--- src/rtl/rvfi_trace_pkg.sv ---
// Shared RVFI retirement-record types, used by the trace FIFO and the debug-BFM glue.
package rvfi_trace_pkg;

  localparam int unsigned XLEN       = 32;
  localparam int unsigned REG_ADDR_W = 5;
  localparam int unsigned MASK_W     = 4;

  typedef struct packed {
    logic [XLEN-1:0]       insn;
    logic [XLEN-1:0]       pc;
    logic [REG_ADDR_W-1:0] rd_addr;
    logic [XLEN-1:0]       rd_wdata;
    logic [XLEN-1:0]       mem_addr;
    logic [MASK_W-1:0]     mem_rmask;
    logic [MASK_W-1:0]     mem_wmask;
    logic [XLEN-1:0]       mem_rdata;
    logic [XLEN-1:0]       mem_wdata;
    logic                  trap;
  } rvfi_rec_t;

  // Record width tracks the field list above so storage can never disagree with the struct.
  localparam int unsigned RVFI_REC_W = $bits(rvfi_rec_t);

endpackage

--- src/rtl/rvfi_fifo_core.sv ---
// Record storage with wrapping read/write pointers and an occupancy count.
// The caller guarantees push only when not full (or popping) and pop only when not empty.
module rvfi_fifo_core #(
  parameter int unsigned WIDTH = 8,
  parameter int unsigned DEPTH = 8
) (
  input  logic                     clock,
  input  logic                     resetn,
  input  logic                     push,
  input  logic [WIDTH-1:0]         wdata,
  input  logic                     pop,
  output logic [WIDTH-1:0]         rdata,
  output logic [$clog2(DEPTH):0]   level
);

  localparam int unsigned AW = $clog2(DEPTH);
  localparam int unsigned LW = AW + 1;

  logic [WIDTH-1:0] r_mem [DEPTH];
  logic [AW-1:0]    r_wr_ptr;
  logic [AW-1:0]    r_rd_ptr;
  logic [LW-1:0]    r_level;

  // Payload slots carry no reset; validity is tracked entirely by r_level.
  always_ff @(posedge clock) begin
    if (push) begin
      r_mem[r_wr_ptr] <= wdata;
    end
  end

  // DEPTH is a power of two, so plain AW-bit increments wrap modulo DEPTH.
  always_ff @(posedge clock or negedge resetn) begin
    if (!resetn) begin
      r_wr_ptr <= '0;
      r_rd_ptr <= '0;
      r_level  <= '0;
    end else begin
      if (push) begin
        r_wr_ptr <= r_wr_ptr + AW'(1);
      end
      if (pop) begin
        r_rd_ptr <= r_rd_ptr + AW'(1);
      end
      case ({push, pop})
        2'b10:   r_level <= r_level + LW'(1);
        2'b01:   r_level <= r_level - LW'(1);
        default: r_level <= r_level;
      endcase
    end
  end

  assign rdata = r_mem[r_rd_ptr];
  assign level = r_level;

endmodule

--- src/rtl/rvfi_trace_fifo.sv ---
// RVFI trace buffer: stores retired-instruction records, counts drops when full,
// marks the record after a drop with a gap flag, and freezes intake after a trap.
module rvfi_trace_fifo
  import rvfi_trace_pkg::*;
#(
  parameter int unsigned DEPTH = 8,
  parameter int unsigned CNT_W = 16
) (
  input  logic                   clock,
  input  logic                   resetn,
  input  logic                   in_valid,
  input  rvfi_rec_t              in_rec,
  output logic                   out_valid,
  input  logic                   out_ready,
  output rvfi_rec_t              out_rec,
  output logic                   out_gap,
  output logic [$clog2(DEPTH):0] level,
  output logic [CNT_W-1:0]       drop_count,
  output logic                   overflow,
  output logic                   halted,
  input  logic                   clear
);

  localparam int unsigned LVL_W  = $clog2(DEPTH) + 1;
  localparam int unsigned SLOT_W = RVFI_REC_W + 1;

  logic [SLOT_W-1:0] w_wdata;
  logic [SLOT_W-1:0] w_rdata;
  logic [LVL_W-1:0]  w_level;
  logic              w_full;
  logic              w_pop;
  logic              w_push_req;
  logic              w_push;
  logic              w_drop;

  logic [CNT_W-1:0]  r_drop_count;
  logic              r_overflow;
  logic              r_halted;
  logic              r_gap_pending;

  // A pop in the same cycle frees the slot, so a full FIFO can still take a push.
  assign w_full     = (w_level == LVL_W'(DEPTH));
  assign w_pop      = out_valid & out_ready;
  assign w_push_req = in_valid & ~r_halted;
  assign w_push     = w_push_req & (~w_full | w_pop);
  assign w_drop     = w_push_req & ~w_push;

  // Each slot carries its own gap bit in the LSB.
  assign w_wdata = {in_rec, r_gap_pending};

  rvfi_fifo_core #(
    .WIDTH (SLOT_W),
    .DEPTH (DEPTH)
  ) u_core (
    .clock  (clock),
    .resetn (resetn),
    .push   (w_push),
    .wdata  (w_wdata),
    .pop    (w_pop),
    .rdata  (w_rdata),
    .level  (w_level)
  );

  // Drop accounting, gap tracking and halt; clear takes priority over any same-cycle event.
  always_ff @(posedge clock or negedge resetn) begin
    if (!resetn) begin
      r_drop_count  <= '0;
      r_overflow    <= 1'b0;
      r_halted      <= 1'b0;
      r_gap_pending <= 1'b0;
    end else if (clear) begin
      r_drop_count  <= '0;
      r_overflow    <= 1'b0;
      r_halted      <= 1'b0;
      r_gap_pending <= 1'b0;
    end else begin
      if (w_drop) begin
        r_overflow    <= 1'b1;
        r_gap_pending <= 1'b1;
        if (r_drop_count != '1) begin
          r_drop_count <= r_drop_count + CNT_W'(1);
        end
      end else if (w_push) begin
        r_gap_pending <= 1'b0;
      end
      if (w_push && in_rec.trap) begin
        r_halted <= 1'b1;
      end
    end
  end

  // Slot payload is unreset, so the gap bit is qualified by occupancy.
  assign out_valid  = (w_level != '0);
  assign out_rec    = rvfi_rec_t'(w_rdata[SLOT_W-1:1]);
  assign out_gap    = w_rdata[0] & out_valid;
  assign level      = w_level;
  assign drop_count = r_drop_count;
  assign overflow   = r_overflow;
  assign halted     = r_halted;

endmodule
--- config.mk ---
export PLATFORM = ihp-sg13g2
export DESIGN_NAME = rvfi_trace_fifo
export DESIGN_NICKNAME = d
export VERILOG_FILES = /design/src/rtl/rvfi_trace_pkg.sv /design/src/rtl/rvfi_fifo_core.sv /design/src/rtl/rvfi_trace_fifo.sv
export SDC_FILE = /design/constraint.sdc
export NUM_CORES = 2
export LEC_CHECK = 0
export BUFFER_PORTS_ARGS = -buffer_cell sg13g2_buf_2
export CORE_UTILIZATION = 55
export CTS_BUF_LIST = sg13g2_buf_2 sg13g2_buf_4 sg13g2_buf_8
export DETAILED_ROUTE_END_ITERATION = 8
export PLACE_DENSITY = 0.82
export SYNTH_ARGS = -nofsm -noshare
export SYNTH_HDL_FRONTEND = slang
export SYNTH_SLANG_ARGS = --single-unit
--- constraint.sdc ---
create_clock -name clock -period 3.6 [get_ports clock]
set_input_delay 0.36 -clock clock [delete_from_list [all_inputs] [get_ports clock]]
set_output_delay 0.36 -clock clock [all_outputs]
set_load 0.01 [all_outputs]
==> results.txt <==
Slew @ Worst Pin -> 0.704 ns
CP required -> 3.24 ns
pwr/cell area -> 456 nW/µm²
max-fanout violation count -> 1
Starting DRT DRC Count -> 1785
Die Ht -> 547 µm
leading cell type in the layout, fill and taps excluded -> mux2_1
sequential share of the synthesized area -> 0.573
Vias -> 42200
area delta synth->final -> 12.5%
multi-input logic area -> 51300 µm²
Bufs on Longest Clock Path -> 4
post-DP HPWL -> 184000 µm
Root Buffer -> buf_8
Mapped Area -> 144000 µm²
largest net degree at the start of global routing -> 17
Post-DP Area -> 154000 µm²
Synth cell types -> 35
run status -> finished with violations
# setup viols final -> 0
Avg WL per Cell -> 34.4 µm
final worst path period share -> 0.758
Yosys reg bits -> 1685
routability congestion estimate -> 0.505
Clock Latency Late Sink -> 0.51 ns
drt total wl -> 245000 µm
unrepaired setup endpoints after global routing -> no
post-CTS setup buffers -> 0
share of the synthesized area in the top cell type -> 0.573
FF/Latch Area -> 82500 µm²
die width -> 547 µm
post-synthesis cell count -> 4686
gr ovfl total -> 0
Lkg Pwr -> 7.41 µW
final hold violation count -> 0
fill count -> 11600
core footprint -> 261000 µm²
commonest cells after routing, fill and taps aside -> 1864 x mux2_1, 1685 x dfrbpq_1, 1656 x tiehi
relative slew slack -> 0.719
Yosys warnings -> 1
drc violations -> 0
vias in the first global route -> 47500
area leader, netlist -> dfrbpq_1
Setup crit start kind -> flip-flop
initial antenna violation count -> 0
Initial DRT Pass Iterations -> 4
die area -> 299000 µm²
IR drop worst, VDD -> 0.00771 V
crit path capture type -> output port
Post-Syn Area per Cell -> 30.8 µm²
H-Tree Depth -> 5
Tmin final -> 2.73 ns
share of layout cells above drive strength 1 -> 0.111
Clock Skews -> 0.0164 ns
final std cell area, no fill -> 162000 µm²
IO Port Bufs -> 440
total CTS buffers -> 260
failing checks -> max-fanout violations
max-cap violations -> 0
Placement Rows -> 135
PostCTS Resize Cnt -> 0
Slew Viols, Final -> 0
gr usage total -> 0.103
DR vias/cell -> 5.93
CTS tree -> built
Crit Path Category -> reg2out
HP Class -> in2reg
Nets -> 7316
Starting Density -> 0.552
total negative slack -> 0 ns
# diodes -> 0
CTS Sinks -> 1685
Crit Path Max Fanout -> 8
Clk pin slew, worst setup/hold paths -> 0.03 ns
largest cells by area after synthesis -> dfrbpq_1 57%, mux2_1 23%, mux4_1 11%, buf_16 4.0%, buf_1 1.4%
final core occ -> 0.621
Post-DRT Antenna Nets -> 0
CP arrival -> 2.37 ns
f_max -> 0.366 GHz
first-pass GRT wire length -> 367000 µm
well tap count -> 0
# IOs -> 441
r2r setup slk -> 1.39 ns
-- report_power, final --
part           total [µW]  switching, µW  internal (µW)
clock               10200           4640           5580
combinational       22700           8600          14100
sequential          41100           3250          37800
total               74000          16500          57500
-- what timing repair did --
item | 4_1_cts | 5_1_grt
endpoints found under the hold margin | 84 | 279
setup endpoints to repair | 0 | 0
hold buffers | 34 | 85
-- stage by stage --
step | setup WS [ns] | hold WS, ns | instances | power (µW)
after global routing | 0.571 | -0.00000305 | 7119 | 77100
after global placement | 1.14 | 0.281 | 6724 | 63300
after detailed placement | 1.10 | 0.285 | 6724 | 64100
after CTS | 0.729 | 0.0000784 | 7034 | 74300
final | 0.870 | 0.103 | 7119 | 74000
after floorplan | 2.20 | 0.295 | 6341 | 57900
-- synthesized netlist by cell type --
cell type and number:
buf_4 37, tiehi 1, or3_1 1, a22oi_1 5
nor4_2 4, mux4_1 414, nor2b_1 15, a21o_1 2
nand2b_1 6, and4_1 4, nand3b_1 1, nor3_1 4
or2_1 1, buf_16 126, mux2_1 1864, or4_2 2
a221oi_1 2, nand2_1 9, nor2b_2 1, nor2_2 2
or4_1 12, xnor2_1 8, nor3_2 2, nand3_1 28
nor2_1 9, a21oi_1 8, o21ai_1 14, buf_8 67
inv_1 6, buf_1 285, or3_2 2, buf_2 45
dfrbpq_1 1685, nand4_1 11, and2_1 3
-- worst paths after layout --
check / from / endpoint / cells after the start
hold / removal: in_rec[153] / u_core.r_mem[3][154] / 2
setup reg to reg: u_core.level[2] / u_core.r_mem[6][202] / 8
max in group asynchronous: resetn / u_core.r_rd_ptr[0] / 4
setup / recovery: u_core.r_rd_ptr[0] / out_rec[74] / 7
hold reg to reg: overflow / overflow / 2
min in group asynchronous: resetn / drop_count[15] / 2
-- routing by layer --
layer   GRT usage  vias up  wire length (µm)
Metal3      0.173      260            111000
Metal5          0        -                 0
Metal2      0.244    19700            132000
Metal4          0        0              1500
Metal1          -    22300                 -
-- critical path: stages (launching register included) --
cell,delay [ns]
dfrbpq_1,0.22
buf_8,0.12
buf_1,0.24
buf_2,0.26
buf_1,0.41
mux4_1,0.36
mux2_1,0.14
buf_2,0.09
-- logic make-up after synthesis --
group	synth area share
simple gates	0.00861
buf+inv	0.0717
compound gates	0.00214
xor+xnor	0.000806
flops	0.573
mux	0.344
other cells	0.0000503
-- cell type report --
| type | instances | share of cell area |
|---|---|---|
| Clock buffer | 273 | 0.0397 |
| Tie cell | 1656 | 0.0741 |
| Inverter | 6 | 0.000201 |
| Clock inverter | 3 | 0.000101 |
| Multi-Input combinational cell | 2434 | 0.316 |
| Sequential cell | 1685 | 0.509 |
| Timing Repair Buffer | 1062 | 0.0607 |
-- sequential cells by signal, indices dropped and copies added (netlist names) --
register / count
overflow: 1
drop_count: 16
u_core.r_rd_ptr: 3
halted: 1
u_core.r_mem: 1656
u_core.level: 4
r_gap_pending: 1
u_core.r_wr_ptr: 3
Note: power is estimated with default switching activity, not from simulation.
